[src/rtl/image_ram_arbiter.sv]
// ---------------------------------------------------------------------------
// image_ram_arbiter
//
// Shares the single-port image RAM between the ARM data-memory path (cpu_*)
// and the VGA pixel fetcher (vga_*). One request is granted per cycle and
// issued to the RAM through a registered command stage. Read data returns to
// the requester that issued the read, three cycles after its grant.
//
// Priority: VGA wins over the processor (display deadline). When the macro
// ARB_STARVE_GUARD_EN is defined, a wait counter forces a processor grant
// after MAX_WAIT consecutive denied cycles. When the macro is undefined, VGA
// priority is strict and no wait counter exists.
//
// Ports:
//   clk, rst                 clock, asynchronous active-low reset
//   cpu_req/we/addr/wdata    processor request (held until cpu_gnt)
//   cpu_gnt                  combinational grant to the processor
//   cpu_rvalid/cpu_rdata     processor read return (pulse / held data)
//   vga_req/vga_addr         pixel read request (held until vga_gnt)
//   vga_gnt                  combinational grant to the VGA fetcher
//   vga_rvalid/vga_rdata     pixel read return (pulse / held data)
//   ram_addr/wdata/we        registered RAM command
//   ram_rdata                RAM read data, one cycle after ram_addr
//   cpu_stall_cnt            saturating count of denied processor cycles
// ---------------------------------------------------------------------------
module image_ram_arbiter #(
  parameter int ADDR_W   = 16,
  parameter int DATA_W   = 8,
  parameter int MAX_WAIT = 8
) (
  input  logic              clk,
  input  logic              rst,
  input  logic              cpu_req,
  input  logic              cpu_we,
  input  logic [ADDR_W-1:0] cpu_addr,
  input  logic [DATA_W-1:0] cpu_wdata,
  output logic              cpu_gnt,
  output logic              cpu_rvalid,
  output logic [DATA_W-1:0] cpu_rdata,
  input  logic              vga_req,
  input  logic [ADDR_W-1:0] vga_addr,
  output logic              vga_gnt,
  output logic              vga_rvalid,
  output logic [DATA_W-1:0] vga_rdata,
  output logic [ADDR_W-1:0] ram_addr,
  output logic [DATA_W-1:0] ram_wdata,
  output logic              ram_we,
  input  logic [DATA_W-1:0] ram_rdata,
  output logic [15:0]       cpu_stall_cnt
);

  typedef enum logic [1:0] {ARB_IDLE, ARB_CPU, ARB_VGA} arb_state_e;

  arb_state_e state_q, state_d;
  logic       guard_fire;
  logic       cpu_denied;

  assign cpu_denied = cpu_req && !cpu_gnt;

  // ---------------------------------------------------------------------
  // Starvation guard
  // ---------------------------------------------------------------------
`ifdef ARB_STARVE_GUARD_EN
  localparam int WAIT_W = $clog2(MAX_WAIT + 1);

  logic [WAIT_W-1:0] wait_q, wait_d;

  // The counter never passes MAX_WAIT: reaching it grants the processor,
  // which clears the counter on the following edge.
  assign guard_fire = (wait_q == WAIT_W'(MAX_WAIT));
  assign wait_d     = cpu_denied ? wait_q + 1'b1 : '0;

  always_ff @(posedge clk or negedge rst) begin
    if (!rst) wait_q <= '0;
    else      wait_q <= wait_d;
  end
`else
  assign guard_fire = 1'b0;
`endif

  // ---------------------------------------------------------------------
  // Owner FSM: state register / next state / grant outputs
  // ---------------------------------------------------------------------
  // NOTE: sequential state is assigned with <= so every flop samples the
  // pre-edge values of its neighbours, independent of block ordering.
  always_ff @(posedge clk or negedge rst) begin
    if (!rst) state_q <= ARB_IDLE;
    else      state_q <= state_d;
  end

  always_comb begin
    state_d = ARB_IDLE;
    if (cpu_gnt)      state_d = ARB_CPU;
    else if (vga_gnt) state_d = ARB_VGA;
  end

  // NOTE: every output gets a default before the if-chain; a path that left
  // one unassigned would infer a latch.
  always_comb begin
    cpu_gnt = 1'b0;
    vga_gnt = 1'b0;
    // Grants are masked while reset is asserted so nothing is accepted
    // that the flushed pipeline could not return.
    if (rst) begin
      if (cpu_req && (!vga_req || guard_fire)) cpu_gnt = 1'b1;
      else if (vga_req)                        vga_gnt = 1'b1;
    end
  end

  // ---------------------------------------------------------------------
  // Command stage: loads the winner's fields; idle keeps addr/wdata.
  // ---------------------------------------------------------------------
  always_ff @(posedge clk or negedge rst) begin
    if (!rst) begin
      ram_addr  <= '0;
      ram_wdata <= '0;
      ram_we    <= 1'b0;
    end else begin
      ram_we <= 1'b0;
      if (cpu_gnt) begin
        ram_addr  <= cpu_addr;
        ram_wdata <= cpu_wdata;
        ram_we    <= cpu_we;
      end else if (vga_gnt) begin
        ram_addr  <= vga_addr;
      end
    end
  end

  // ---------------------------------------------------------------------
  // Read-return pipeline. Stage 1 is the owner state paired with the
  // command currently on the RAM; stage 2 is aligned with ram_rdata.
  // ---------------------------------------------------------------------
  logic s1_vld, s1_cpu;
  logic s2_vld_q, s2_cpu_q;

  assign s1_vld = (state_q != ARB_IDLE) && !ram_we;
  assign s1_cpu = (state_q == ARB_CPU);

  always_ff @(posedge clk or negedge rst) begin
    if (!rst) begin
      s2_vld_q   <= 1'b0;
      s2_cpu_q   <= 1'b0;
      cpu_rvalid <= 1'b0;
      vga_rvalid <= 1'b0;
      cpu_rdata  <= '0;
      vga_rdata  <= '0;
    end else begin
      s2_vld_q   <= s1_vld;
      s2_cpu_q   <= s1_cpu;
      cpu_rvalid <= s2_vld_q && s2_cpu_q;
      vga_rvalid <= s2_vld_q && !s2_cpu_q;
      if (s2_vld_q && s2_cpu_q)  cpu_rdata <= ram_rdata;
      if (s2_vld_q && !s2_cpu_q) vga_rdata <= ram_rdata;
    end
  end

  // ---------------------------------------------------------------------
  // Processor stall statistics, saturating, cleared only by reset.
  // ---------------------------------------------------------------------
  always_ff @(posedge clk or negedge rst) begin
    if (!rst)                                       cpu_stall_cnt <= '0;
    else if (cpu_denied && cpu_stall_cnt != 16'hFFFF) cpu_stall_cnt <= cpu_stall_cnt + 16'd1;
  end

endmodule
[config.mk]
export PLATFORM = asap7
export DESIGN_NAME = image_ram_arbiter
export DESIGN_NICKNAME = d
export VERILOG_FILES = /design/src/rtl/image_ram_arbiter.sv
export SDC_FILE = /design/constraint.sdc
export NUM_CORES = 1
export LEC_CHECK = 0
export BUFFER_PORTS_ARGS = -buffer_cell BUFx2_ASAP7_75t_R
export CELL_PAD_IN_SITES_DETAIL_PLACEMENT = 0
export CELL_PAD_IN_SITES_GLOBAL_PLACEMENT = 1
export CORE_UTILIZATION = 45
export CORNER = TC
export CTS_BUF_LIST = BUFx4_ASAP7_75t_R
export DETAILED_ROUTE_END_ITERATION = 12
export GPL_TIMING_DRIVEN = 0
export HOLD_SLACK_MARGIN = 12.0
export PLACE_DENSITY = 0.95
export SYNTH_ARGS = -nofsm -noshare
export SYNTH_HDL_FRONTEND = slang
export SYNTH_SLANG_ARGS = --single-unit
[constraint.sdc]
# times in ps, capacitances in fF
create_clock -name clk -period 620 [get_ports clk]
set_input_delay 124 -clock clk [delete_from_list [all_inputs] [get_ports clk]]
set_output_delay 124 -clock clk [all_outputs]
set_load 5 [all_outputs]
======== Word level (Yosys, flattened, before mapping) ========
Cells that the tools add are included.
storage, ports and cells
  register bits ........................... 63
  bits in latches ......................... 0
  RAM bits ................................ 0
  memory bits (read-only) ................. 0
  input bits .............................. 53
  logic and storage cells ................. 36
  memories kept ........................... 0
cells by class
  add/subtract/negate cells ............... 1
  multipliers ............................. 0
  divide/modulo/power cells ............... 0
  $lt $le $gt $ge ......................... 0
  eq/ne operators ......................... 2
  shift-type cells ........................ 0
  multiplexer cells ....................... 10
  bitwise operators ....................... 0
  reductions and logical operators ........ 12
operators by type and width
  kind                                                              count
  16-bit two-way mux                                                2
  16-bit by 1-bit adder with 16-bit output (second input constant)  1
  16-bit inequality test (second input constant)                    1
  1-bit logical AND                                                 6
  1-bit two-way mux                                                 6
  1-bit logical NOT                                                 4
  2-bit two-way mux                                                 2
  2-bit nonzero test                                                2
  2-bit by 1-bit == test with 1-bit output (second input constant)  1

======== Depth between registers and ports, before layout ========
Gate-level depths: netlist of the first run.
  depth in word-level cells ............... 7
  depth in mapped cells ................... 5

======== Worst setup path after synthesis of the first run ========
No wires, ideal clock.
  path kind ............................... input-to-output
  start point ............................. input port vga_req
  end point ............................... output port cpu_gnt
  arrival ................................. 236.4 ps
  required time ........................... 496.0 ps
  path slack .............................. 259.6 ps
  stages .................................. 4
  buffers on the path ..................... 2
  cell sequence ........................... BUFx2 -> OR3x1 -> BUFx2 -> INVx1
between the ends
  cells in the longest elaborated chain, start to end .. 4
ends and longest elaborated chain
  element             RTL line  text
  start: declaration  40        input logic vga_req,
  1-bit logical NOT   105       if (cpu_req && (!vga_req || guard_fire)) cpu_gnt = 1'b1;
  1-bit logical AND   105
  1-bit two-way mux   105
  1-bit two-way mux   104       if (rst) begin
  end: declaration    37        output logic cpu_gnt,
Every way passes these cells.

======== Worst setup path after layout of the first run ========
  start point ............................. input port rst
  end point ............................... output port vga_gnt
between the ends
  cells in the longest elaborated chain, start to end .. 1
ends and longest elaborated chain
  element             RTL line  text
  start: declaration  32        input logic rst,
  1-bit two-way mux   104
  end: declaration    42        output logic vga_gnt,
Every way passes these cells.

==> results.md, run 1 <==
Timing:
- Across the routed clock network, the largest skew measured is 4.36 ps.
- The slew at the pin with the worst max-slew slack is 295 ps.
- The setup violation total in the final timing report is 0.
- The number of max-slew violations in the final report came to 0.
- Static timing analysis puts the maximum clock frequency at 1840 MHz.
- The worst-case headroom to the max-slew limit is 7.71%.
- The final critical path takes up 87.7% of the cycle.
- The worst setup margin is 76.2 ps.
- The shortest clock period the worst path allows after layout is 544 ps.
- The hold violation total from the final report is 0.
- Setup repair after global routing left no endpoint under its margin.
- The post-route setup TNS is 0 ps.

Clock network:
- The worst-skew pair later-pin latency is 61 ps.
- TritonCTS built the clock tree.
- Clock-pin slew was measured on the worst setup and hold paths at 21 ps.
- The deepest clock path buffer count is 2.
- In this run, post-CTS hold repair placed 0 buffers.
- The number of clock buffers added by TritonCTS is 9.
- The root buffer selected by CTS is BUFx4.
- The number of gates resized after cts is 0.
- The H-tree level count is 3.
- The CTS sink count is 63.
- The setup fix buffers added after clock tree synthesis is 0.

Critical path:
- The largest driver fanout on the critical path is 66.
- The setup path with the least slack is of type input pin to output pin.
- On the critical path, the stage with the largest delay is an instance of BUFx2.
- The stage delay of the slowest cell on the critical path is 111 ps.
- The library cell appearing most often on the critical path is BUFx2.
- The endpoint class of the critical path is an output pin.
- Broken down by cell family, the worst path's largest delay share belongs to buffers and inverters.
- The worst register-to-register path has a setup slack of 317 ps.
- The data arrival at the endpoint of the critical path is 420 ps.
- The worst setup path is launched from an input pin.
- Walking the worst path, the cells encountered are BUFx2 > BUFx2 > BUFx2 > AND2x2 > BUFx2.
- At the worst endpoint, the required time is 496 ps.
- The buffers plus inverters on the worst setup path is 4.

Synth:
- After synthesis, the largest area contributor takes up 55.5% of total cell area.
- Sequential cells were found to cover 55.5% of the synthesized design area.
- The synthesized netlist contains 29 unique library cells.
- The mean instance size in the synthesized netlist is 0.152 um2.
- By area the synthesized netlist is led by DFFASRHQNx1 (55%), AO22x1 (9.8%), INVx1 (6.7%).
- The cell taking the most area after synthesis is DFFASRHQNx1.
- Synthesis handed over a netlist of 283 instances.
- The total of flip-flops plus latches after synthesis is 63.
- For this run, the number of Yosys warnings is 1.
- The mapped netlist covers 43.1 um2.

Place:
- During placement, the flow inserted port buffers numbering 113.
- The placer's final routability congestion estimate is 0.541.
- The worst setup timing slack at the placement stage is 76.5 ps.
- After legalization and detailed placement, the total HPWL measured 699 um.

Global routing:
- In the global route stage, overall resource usage came out at 8.11%.
- The total global routing overflow is 0.
- Entering global routing, the biggest net connects 67 pins.
- The via count of the first global-routing pass came to 3277.
- The first global-routing pass estimated 1440 um of wire.

Hold path:
- The class of the worst hold path is flop to flop.

Power and ir drop:
- Across the VDD grid, the largest voltage drop is 2170 uV.
- For this design the static power due to leakage is 0.0350 uW.
- In this run the power density over the cells is 7160 nW/um2.

Drt:
- Using the TritonRoute via totals, the vias-per-cell ratio works out to 5.92.
- The starting DRC count in detailed routing is 47.
- For this run, the detailed router's first-pass iteration total came to 3.
- The detail route stage leaves a number of antenna-violating nets equal to 0.
- The post-route DRC violation count is 0.
- The detail-routed net length per standard cell is 1.64 um.
- The detailed-route wire length is 892 um.
- The total via count in the routed design is 3221.

Floorplan:
- The core region area is 91.9 um2.
- The floorplan has 35 rows.
- The horizontal extent of the die is 11.8 um.
- The area of the die is 139 um2.
- Pin placement for this block handled 114 I/O pins.
- The die boundary height is 11.8 um.
- The initial cell density of the core is 46.9%.

Status:
- The flow ran to the end, and the final reports show no timing, DRC or antenna violations.

Final layout:
- Compared with the post-synthesis result, the final layout area differs by 33.5%.
- Of the cells placed in the final design, the portion with a size suffix greater than 1 is 34.4%.
- The antenna diode instance count is 0.
- The number of nets in the layout is 522.

Job:
- The tool flagged a number of max-cap violations equal to 0.
## final cells by class
class                      count  area [um2]
tap                           70        2.04
tie                           63        2.76
timing repair buffer         113        8.24
inverter                      66        2.89
clock buffer                  11        1.12
sequential                    63        23.9
clock inverter                 5       0.306
buffer                        12       0.948
fill                         534        34.4
multi-input combinational    141        15.3
## metrics by stage
stage | utilization [%] | cells | area, um2 | power [uW] | hold slack [ps]
after floorplan | - | 345 | 45.8 | 290 | 54.4
after global placement | 61.0 | 528 | 56.0 | 337 | 54.5
after detailed placement | 61.0 | 528 | 56.0 | 340 | 57.9
after CTS | 62.6 | 544 | 57.5 | 413 | 53.5
after global routing | 62.6 | 544 | 57.5 | 425 | 55.8
final | 62.6 | 544 | 57.5 | 412 | 53.3
## logic make-up (layout without fill, tap and decap cells)
group | after synthesis | after routing | share of synthesized area [%]
compound gates | 75 | 75 | 20.0
xor+xnor | 7 | 7 | 2.68
flops | 63 | 63 | 55.5
simple gates | 59 | 59 | 12.8
buf+inv | 78 | 207 | 8.91
other cells | 1 | 63 | 0.102
## cells in the final DEF (no fill, tap or decap), drive strengths merged, types with 2 or more instances in the layout
master,synthesis,final
OR3,6,6
XNOR2,7,7
BUF,12,136
OR4,6,6
INV,66,71
AND3,11,11
AND2,3,3
AO21,25,25
AO22,32,32
TIEHI,1,63
NOR2,22,22
DFFASRHQN,63,63
AOI21,7,7
OA211,2,2
OA21,5,5
AND4,3,3
OR2,4,4
## synth_stat cells
library cell	number
AOI22x1	1
BUFx2	11
AOI21x1	7
AOI211x1	1
BUFx6f	1
AND3x1	11
OR4x1	6
NOR3x1	1
INVx1	66
DFFASRHQNx1	63
TIEHIx1	1
OA21x2	5
XNOR2x2	5
XNOR2x1	2
OR2x2	3
OR5x1	1
AO21x1	25
AND2x2	3
NAND3x1	1
AND4x1	1
AO211x2	1
OR2x4	1
OR3x1	6
OA211x2	2
NAND2x1	1
AO22x1	32
AND4x2	2
NOR2x1	22
OAI21x1	1
## state kept, by name, summed over array words and instances, names as in the netlist, 2 cells and up
name,count
state_q,2
ram_addr,16
vga_rdata,8
ram_wdata,8
cpu_stall_cnt,16
cpu_rdata,8
## routing by layer
layer  wire length, um  track usage, %  vias to the layer above
M7                   0               0                        -
M6                   0               0                        0
M5                  52            3.36                        0
M4                 141            4.82                       61
M3                 407            15.6                      253
M2                 291            16.4                     1676
M1                   -               -                     1231
## path summary, 6_finish.rpt
kind	start	endpoint	depth (start not counted)
max	rst	vga_gnt	5
min	state_q[1]$_DFF_PN0_	s2_vld_q$_DFF_PN0_	1
max reg2reg	cpu_stall_cnt[1]$_DFFE_PN0P_	cpu_stall_cnt[14]$_DFFE_PN0P_	4
min reg2reg	state_q[1]$_DFF_PN0_	s2_vld_q$_DFF_PN0_	1
max in group asynchronous	rst	vga_rdata[6]$_DFFE_PN0P_	1
min in group asynchronous	rst	cpu_stall_cnt[3]$_DFFE_PN0P_	1
## where the power goes
group          switching (uW)  internal, uW  leakage [uW]  total [uW]
clock network            41.6          33.9       0.00159        75.5
logic                     101          70.0        0.0225         171
registers                26.8           138        0.0109         165
No activity file was read; power rests on OpenSTA's default activity.
==> run 2: changes to the inputs <==
--- a/config.mk
+++ b/config.mk
@@ -12,7 +12,6 @@
 export CORNER = TC
 export CTS_BUF_LIST = BUFx4_ASAP7_75t_R
 export DETAILED_ROUTE_END_ITERATION = 12
-export GPL_TIMING_DRIVEN = 0
 export HOLD_SLACK_MARGIN = 12.0
 export PLACE_DENSITY = 0.95
 export SYNTH_ARGS = -nofsm -noshare
==> run 2 against run 1 <==
Worst setup slack improved by 150 ps. Worst hold slack improved by 0.37 ps. Cell count fell by 1.8%. Power rose by 0.20%. Sequential share of layout area rose by 0.51 points. Maximum frequency rose by 38%. Clock power rose by 3.6%. Sequential power barely moved. Clock skew fell by 0.42 ps. Final area fell by 1.2%. Critical path type unchanged.
==> results.md, run 2 (synthesized netlist as in run 1, its figures left out) <==
Status:
- The run finished with clean final reports.

Job:
- The number of max-capacitance violations reported is 0.

Drt:
- For this run, the detailed router's first-pass iteration total came to 4.
- The detailed-route wire length is 870 um.
- The detail-routed net length per standard cell is 1.63 um.
- The detailed router placed 3154 vias in this run.
- The post-route DRC violation count is 0.
- The starting DRC count in detailed routing is 60.
- In the detailed route, the total length drawn on M3 is 397 um.
- The antenna violation net count after detailed routing is 0.
- The length of routed wiring on M2 is 288 um.
- The M4 wire length is 133 um.
- In the routed layout, each cell is associated on average with a via count of 5.91.

Timing:
- Between clock sinks in the finished design, the worst skew comes to 3.94 ps.
- The hold violation total from the final report was 0.
- The slew at the pin with the worst max-slew slack is 145 ps.
- The post-route setup TNS is 0 ps.
- The timing-limited maximum frequency is 2550 MHz.
- The worst-case headroom to the max-slew limit is 54.7%.
- In the finished design, the share of the clock period the worst path needs comes to 63.3%.
- Setup repair after global routing left no endpoint under its margin.
- The number of max-slew violations in the final report was 0.
- The shortest clock period the worst path allows after layout is 393 ps.
- Setup violations remaining at the end of the flow were counted as 0.

Global routing:
- Entering global routing, the biggest net connects 55 pins.
- Global routing finished with a remaining overflow of 0.
- The via count of the first global-routing pass is 3050.
- Across every metal layer, demand over resource in global routing totals 7.74%.
- The global-route wire length before repair is 1370 um.

Final layout:
- The largest registers in the layout are cpu_stall_cnt x16, ram_addr x16.
- The most common library cell in the layout ignoring fill and taps is BUFx2.
- The number of nets in the layout is 512.
- The growth of design area from synthesis to finish is 31.9%.
- The layout has 511 filler cells.
- The number of antenna diodes in the final layout is 0.
- The filler-free cell count of the finished design is 534.
- In the layout the commonest cells are BUFx2 (113), INVx1 (66), DFFASRHQNx1 (63), TIEHIx1 (63), AO22x1 (32).
- The sequential cells in the finished layout cover a total of 23.9 um2.
- The share of final-layout standard cells stronger than drive strength 1 is 33.0%.
- In the final layout, the multi-input gates occupy 15.3 um2.

Clock network:
- Clock tree synthesis found a total of 63 sinks.
- The setup fix buffers added after clock tree synthesis is 0.
- After clock tree synthesis, the clock-pin slew on the worst setup and hold paths is 22 ps.
- The cell sitting at the root of the clock tree is a BUFx4.
- The number of buffers inserted for hold repair after clock tree synthesis is 0.
- The worst-skew pair later-pin latency is 61 ps.
- The number of gates resized after cts is 0.
- No sink is reached through more buffers than the 2 on the longest clock path.
- The H-tree level count is 3.
- The TritonCTS clock tree is built.
- The clock buffer count from CTS is 9.

Place:
- Once placement completed, the tool counted placed cells totaling 518.
- The count of buffers added on input and output ports is 113.
- The sum of net half-perimeters after detailed placement is 680 um.
- Routability-driven placement finished with a final weighted congestion of 0.551.

Hold path:
- The min-delay analysis places its worst path in the category flop to flop.
- The source of the worst hold timing path is state_q[1]$_DFF_PN0_.
- The worst hold path terminates at s2_vld_q$_DFF_PN0_.
- Counting instances, the worst hold path has a depth of 1.

Power and ir drop:
- Of the total power, the clock network draws 19.0%.
- The fraction of power spent switching nets is 42.3%.
- After layout, the design draws a total of 412 uW.
- VDD sags by at most 1890 uV.
- Cell internal power was estimated by the tool at 238 uW.
- Per report_power, the combinational group accounts for 41.2% of the total.
- The switching power total is 174 uW.
- The power density normalized to cell area is 7260 nW/um2.
- Summed over all cells, the static leakage comes to 0.0341 uW.
- The share of power burned in registers is 39.9%.

Floorplan:
- The area of the die is 139 um2.
- Measured along the x axis, the die boundary spans 11.8 um.
- The I/O pin count is 114.
- For this configuration, the core starts out at a cell density of 46.9%.
- The die is 11.8 um tall.
- The initialized floorplan defines 35 standard-cell rows.
- The floorplan step defined a core boundary enclosing 91.9 um2.

Critical path:
- For the worst setup path, the data required time is 496 ps.
- The worst register-to-register path has a depth of 4.
- The launching point of the worst reg2reg path is cpu_stall_cnt[8]$_DFFE_PN0P_.
- The critical path is of the input pin to output pin type.
- For flop-to-flop paths, the worst setup slack is 319 ps.
- Of all nets on the critical path, the largest fanout is 9.
- The data arrival at the endpoint of the critical path is 269 ps.
- The element type at the critical path start is an input pin.
- The endpoint of the worst register-to-register path is cpu_stall_cnt[3]$_DFFE_PN0P_.
- STA classifies the critical path endpoint as an output pin.
run 2: worst max-delay path by stage:
stage | from | end | slack, ps | cells past startpoint
detailed placement | rst | cpu_stall_cnt[12]$_DFFE_PN0P_ | 220 | 5
finish | cpu_req | cpu_gnt | 227 | 5
global placement | rst | cpu_stall_cnt[12]$_DFFE_PN0P_ | 224 | 5
CTS | cpu_req | cpu_gnt | 226 | 5
global route | cpu_req | cpu_gnt | 222 | 5
floorplan | vga_req | cpu_gnt | 260 | 4
run 2: metal layers:
metal  GRT usage, %  share of wire (%)  vias up
M7                0                  0        -
M6                0                  0        0
M5             3.42                5.9        0
M4             4.59                 15       61
M3             14.7                 46      229
M2             15.8                 33     1652
M1                -                  -     1212
run 2: final cells by class:
class,count,area share (%)
Clock buffer,9,1.62
Tie cell,63,4.85
Clock inverter,7,1.03
Multi-Input combinational cell,141,26.9
Inverter,66,5.08
Sequential cell,63,42.1
Tap cell,70,3.60
Timing Repair Buffer,115,14.8
run 2: power groups by stage:
stage,combinational (uW),sequential (uW),clock [uW]
after floorplan,127,164,0
after global placement,169,167,0
after detailed placement,170,168,0
after CTS,171,164,79.2
after global routing,177,167,82.5
final,170,164,78.2
run 2: critical path, stage by stage:
cell and delay, ps:
BUFx2 17, INVx1 20, OR3x1 54, INVx1 21
BUFx2 31
run 2: through the flow:
step	area, um2	util (%)	setup slack (ps)	hold WS (ps)
after floorplan	45.8	-	260	54.4
after global routing	56.8	61.8	222	53.5
final	56.8	61.8	227	53.6
after CTS	56.8	61.8	226	53.0
after global placement	55.3	60.2	224	56.6
after detailed placement	55.3	60.2	220	56.9
==> run 3: changes to the inputs <==
--- a/config.mk
+++ b/config.mk
@@ -8,12 +8,12 @@
 export BUFFER_PORTS_ARGS = -buffer_cell BUFx2_ASAP7_75t_R
 export CELL_PAD_IN_SITES_DETAIL_PLACEMENT = 0
 export CELL_PAD_IN_SITES_GLOBAL_PLACEMENT = 1
-export CORE_UTILIZATION = 45
+export CORE_UTILIZATION = 37
 export CORNER = TC
 export CTS_BUF_LIST = BUFx4_ASAP7_75t_R
 export DETAILED_ROUTE_END_ITERATION = 12
 export HOLD_SLACK_MARGIN = 12.0
-export PLACE_DENSITY = 0.95
+export PLACE_DENSITY = 0.87
 export SYNTH_ARGS = -nofsm -noshare
 export SYNTH_HDL_FRONTEND = slang
 export SYNTH_SLANG_ARGS = --single-unit
==> constraint.sdc (replaced) <==
# times in ps, capacitances in fF
create_clock -name clk -period 360 [get_ports clk]
set_input_delay 72 -clock clk [delete_from_list [all_inputs] [get_ports clk]]
set_output_delay 72 -clock clk [all_outputs]
set_load 5 [all_outputs]
==> run 3 against run 2 <==
Routed wire length rose by 2.2%. Global-route usage fell by 0.86 points. Cell count rose by 1.9%. Utilization fell by 11 points. Combinational power rose by 72%. Die area rose by 18%. Sequential share of layout area fell by 0.25 points. First-iteration DRC count fell by 18%. Clock skew rose by 0.28 ps. Final area rose by 0.59%. Sequential cell count did not move. Critical path type is now flop to flop. Largest power group unchanged. Highest routed layer unchanged.
==> results.md, run 3 (synthesized netlist as in run 1, its figures left out) <==
Power and ir drop:
- The worst IR drop on VDD is 4290 uV.
- Dividing total power by cell area gives a power density of 12400 nW/um2.
- The leakage power is 0.0342 uW.

Drt:
- Summed over all nets, wire length on M4 after detailed routing comes to 132 um.
- The first-pass iteration count of the detailed router is 3.
- In the detailed route, the total length drawn on M3 is 387 um.
- The post-route DRC violation count is 0.
- The first routing iteration left 49 violations.
- In the final routing, the length of wire on M2 measures 322 um.
- The highest metal layer carrying signal wires in the routed design is M5.
- Dividing the detail-routed wire length by the instance count gives 1.63 um.
- After detailed routing, the number of vias per cell comes to 5.82.
- Summed over all layers, the routed wires come to 889 um.
- The routed layout has 3166 vias.
- The detail route stage leaves a number of antenna-violating nets equal to 0.

Floorplan:
- The area of the die is 164 um2.
- In this run the standard cell core region covers 113 um2.
- In this run the vertical extent of the chip is 12.8 um.
- Once the floorplan was initialized, standard cells occupied 38.0% of the core.
- Row generation in the floorplan step produced 39 rows.
- 114 I/O pins were placed.
- The die is 12.8 um wide.

Global routing:
- The aggregate global-route resource usage is 6.88%.
- The maximum number of pins on one net before global-route repair is 54.
- The via count of the first global-routing pass is 3164.
- The total global routing overflow is 0.
- The global-route wire length before repair is 1440 um.

Timing:
- The worst pin sits at a relative slew slack of 54.0%.
- The hold violation total from the final report is 0.
- At the pin with the least slew margin, the transition time is 147 ps.
- The post-route setup TNS is 0 ps.
- The final worst-path cycle share is 83.3%.
- The timing-limited maximum frequency is 3340 MHz.
- The shortest clock period the worst path allows after layout is 300 ps.
- Setup repair after global routing left no endpoint under its margin.
- The number of max-slew violations in the final report is 0.
- For the final database, setup skew stands at 4.22 ps.
- Setup violations remaining at the end of the flow were counted as 0.

Final layout:
- The cell area after layout is 57.1 um2.
- After filler insertion, the fill cell instance count of the layout stands at 607.
- The largest registers in the layout are cpu_stall_cnt x16, ram_addr x16.
- The library cells used most frequently in the layout, excluding fill and tap cells, are BUFx2 (114), INVx1 (66), DFFASRHQNx1 (63), TIEHIx1 (63), AO22x1 (32).
- The number of nets in the layout is 514.
- The antenna diode instance count is 0.
- The area growth from synthesis to layout is 32.6%.
- Of the cells placed in the final design, the portion with a size suffix greater than 1 is 33.3%.
- The finished layout holds 544 standard cells, fillers aside.
- The most common library cell in the layout ignoring fill and taps is BUFx2.

Critical path:
- Traced cell by cell, the critical path runs through OR4x1 > OR3x1 > OA211x2 > XNOR2x2.
- The category of the most critical setup path is flop to flop.
- The element type at the critical path start is a flop.
- The endpoint class of the critical path is a flop.
- For this design, the slowest cell found on the critical path is DFFASRHQNx1.
- The stage delay of the slowest cell on the critical path is 83 ps.
- The buffers plus inverters on the worst setup path is 0.
- Of all nets on the critical path, the largest fanout is 9.
- At the worst endpoint, the required time is 405 ps.
- Data arrives at the worst endpoint at 344 ps.
- The family of cells with the greatest summed delay on the critical path is simple AND/OR/NAND/NOR gates.

Clock network:
- The number of buffers inserted for hold repair after clock tree synthesis is 1.
- Counting along the longest clock path gives a buffer depth of 2.
- Counting every sink on the clock net gives 63.
- The clock buffer count from CTS is 9.
- The setup fix buffers added after clock tree synthesis is 0.
- The number of gates resized after cts is 0.
- Clock tree synthesis selected as its root buffer the cell BUFx4.
- After clock tree synthesis, the clock-pin slew on the worst setup and hold paths is 20 ps.
- The TritonCTS clock tree is built.
- The later pin in the worst-skew pair is clocked with a latency of 61 ps.
- The H-tree level count is 3.

Place:
- Counting tap cells, the placed design contains a total of 527 instances.
- The number of port buffers is 113.
- The placer's final routability congestion estimate is 0.546.
- After detailed placement, the total cell area comes to 55.6 um2.
- The sum of net half-perimeters after detailed placement is 692 um.

Status:
- The flow ran to the end, and the final reports show no timing, DRC or antenna violations.

Hold path:
- The class of the worst hold path is input pin to async pin.

Job:
- The number of max-capacitance violations reported is 0.
==> run 3: layer usage <==
layer	vias to the layer above	global-route usage, %
M7	-	0
M2	1658	14.2
M1	1215	-
M6	0	0
M3	242	12.4
M5	0	3.51
M4	51	4.25
==> run 3: worst paths after layout <==
kind                                                    from                      endpoint  slack, ps  cells after the start
worst max-delay path            cpu_stall_cnt[8]$_DFFE_PN0P_  cpu_stall_cnt[3]$_DFFE_PN0P_         60                      4
worst min-delay path                                     rst      ram_wdata[6]$_DFFE_PN0P_         21                      2
worst max register to register  cpu_stall_cnt[8]$_DFFE_PN0P_  cpu_stall_cnt[3]$_DFFE_PN0P_         60                      4
worst min register to register          state_q[1]$_DFF_PN0_            s2_vld_q$_DFF_PN0_         52                      1
max in group asynchronous                                rst  cpu_stall_cnt[3]$_DFFE_PN0P_        243                      3
min in group clk                                      cpu_we              ram_we$_DFF_PN0_         26                      2
==> run 3: final cells by class <==
cell class / count / area [um2] / share of cell area, %
clock inverter: 5 / 0.321 / 0.562
sequential: 63 / 23.9 / 41.8
clock buffer: 11 / 1.12 / 1.97
tap: 78 / 2.27 / 3.98
tie: 63 / 2.76 / 4.83
inverter: 66 / 2.89 / 5.05
multi-input combinational: 141 / 15.3 / 26.8
timing repair buffer: 117 / 8.57 / 15.0
==> run 3: per-stage QoR <==
step           setup slack [ps]  hold WS [ps]  util [%]  total power, uW
2_1_floorplan              79.3          50.8         -              500
3_3_place_gp               65.4          54.5      49.1              580
3_5_place_dp               60.8          55.2      49.1              583
4_1_cts                    61.7          18.7      50.5              712
5_1_grt                    53.5          17.3      50.5              733
6_report                   60.3          20.7      50.5              706
==> run 3: report_power, final <==
group | total (uW) | switching (uW) | internal (uW) | leakage [uW]
clock network | 130 | 70.9 | 58.7 | 0.00162
registers | 284 | 45.5 | 238 | 0.0109
logic | 293 | 174 | 119 | 0.0216
total | 706 | 291 | 415 | 0.0342
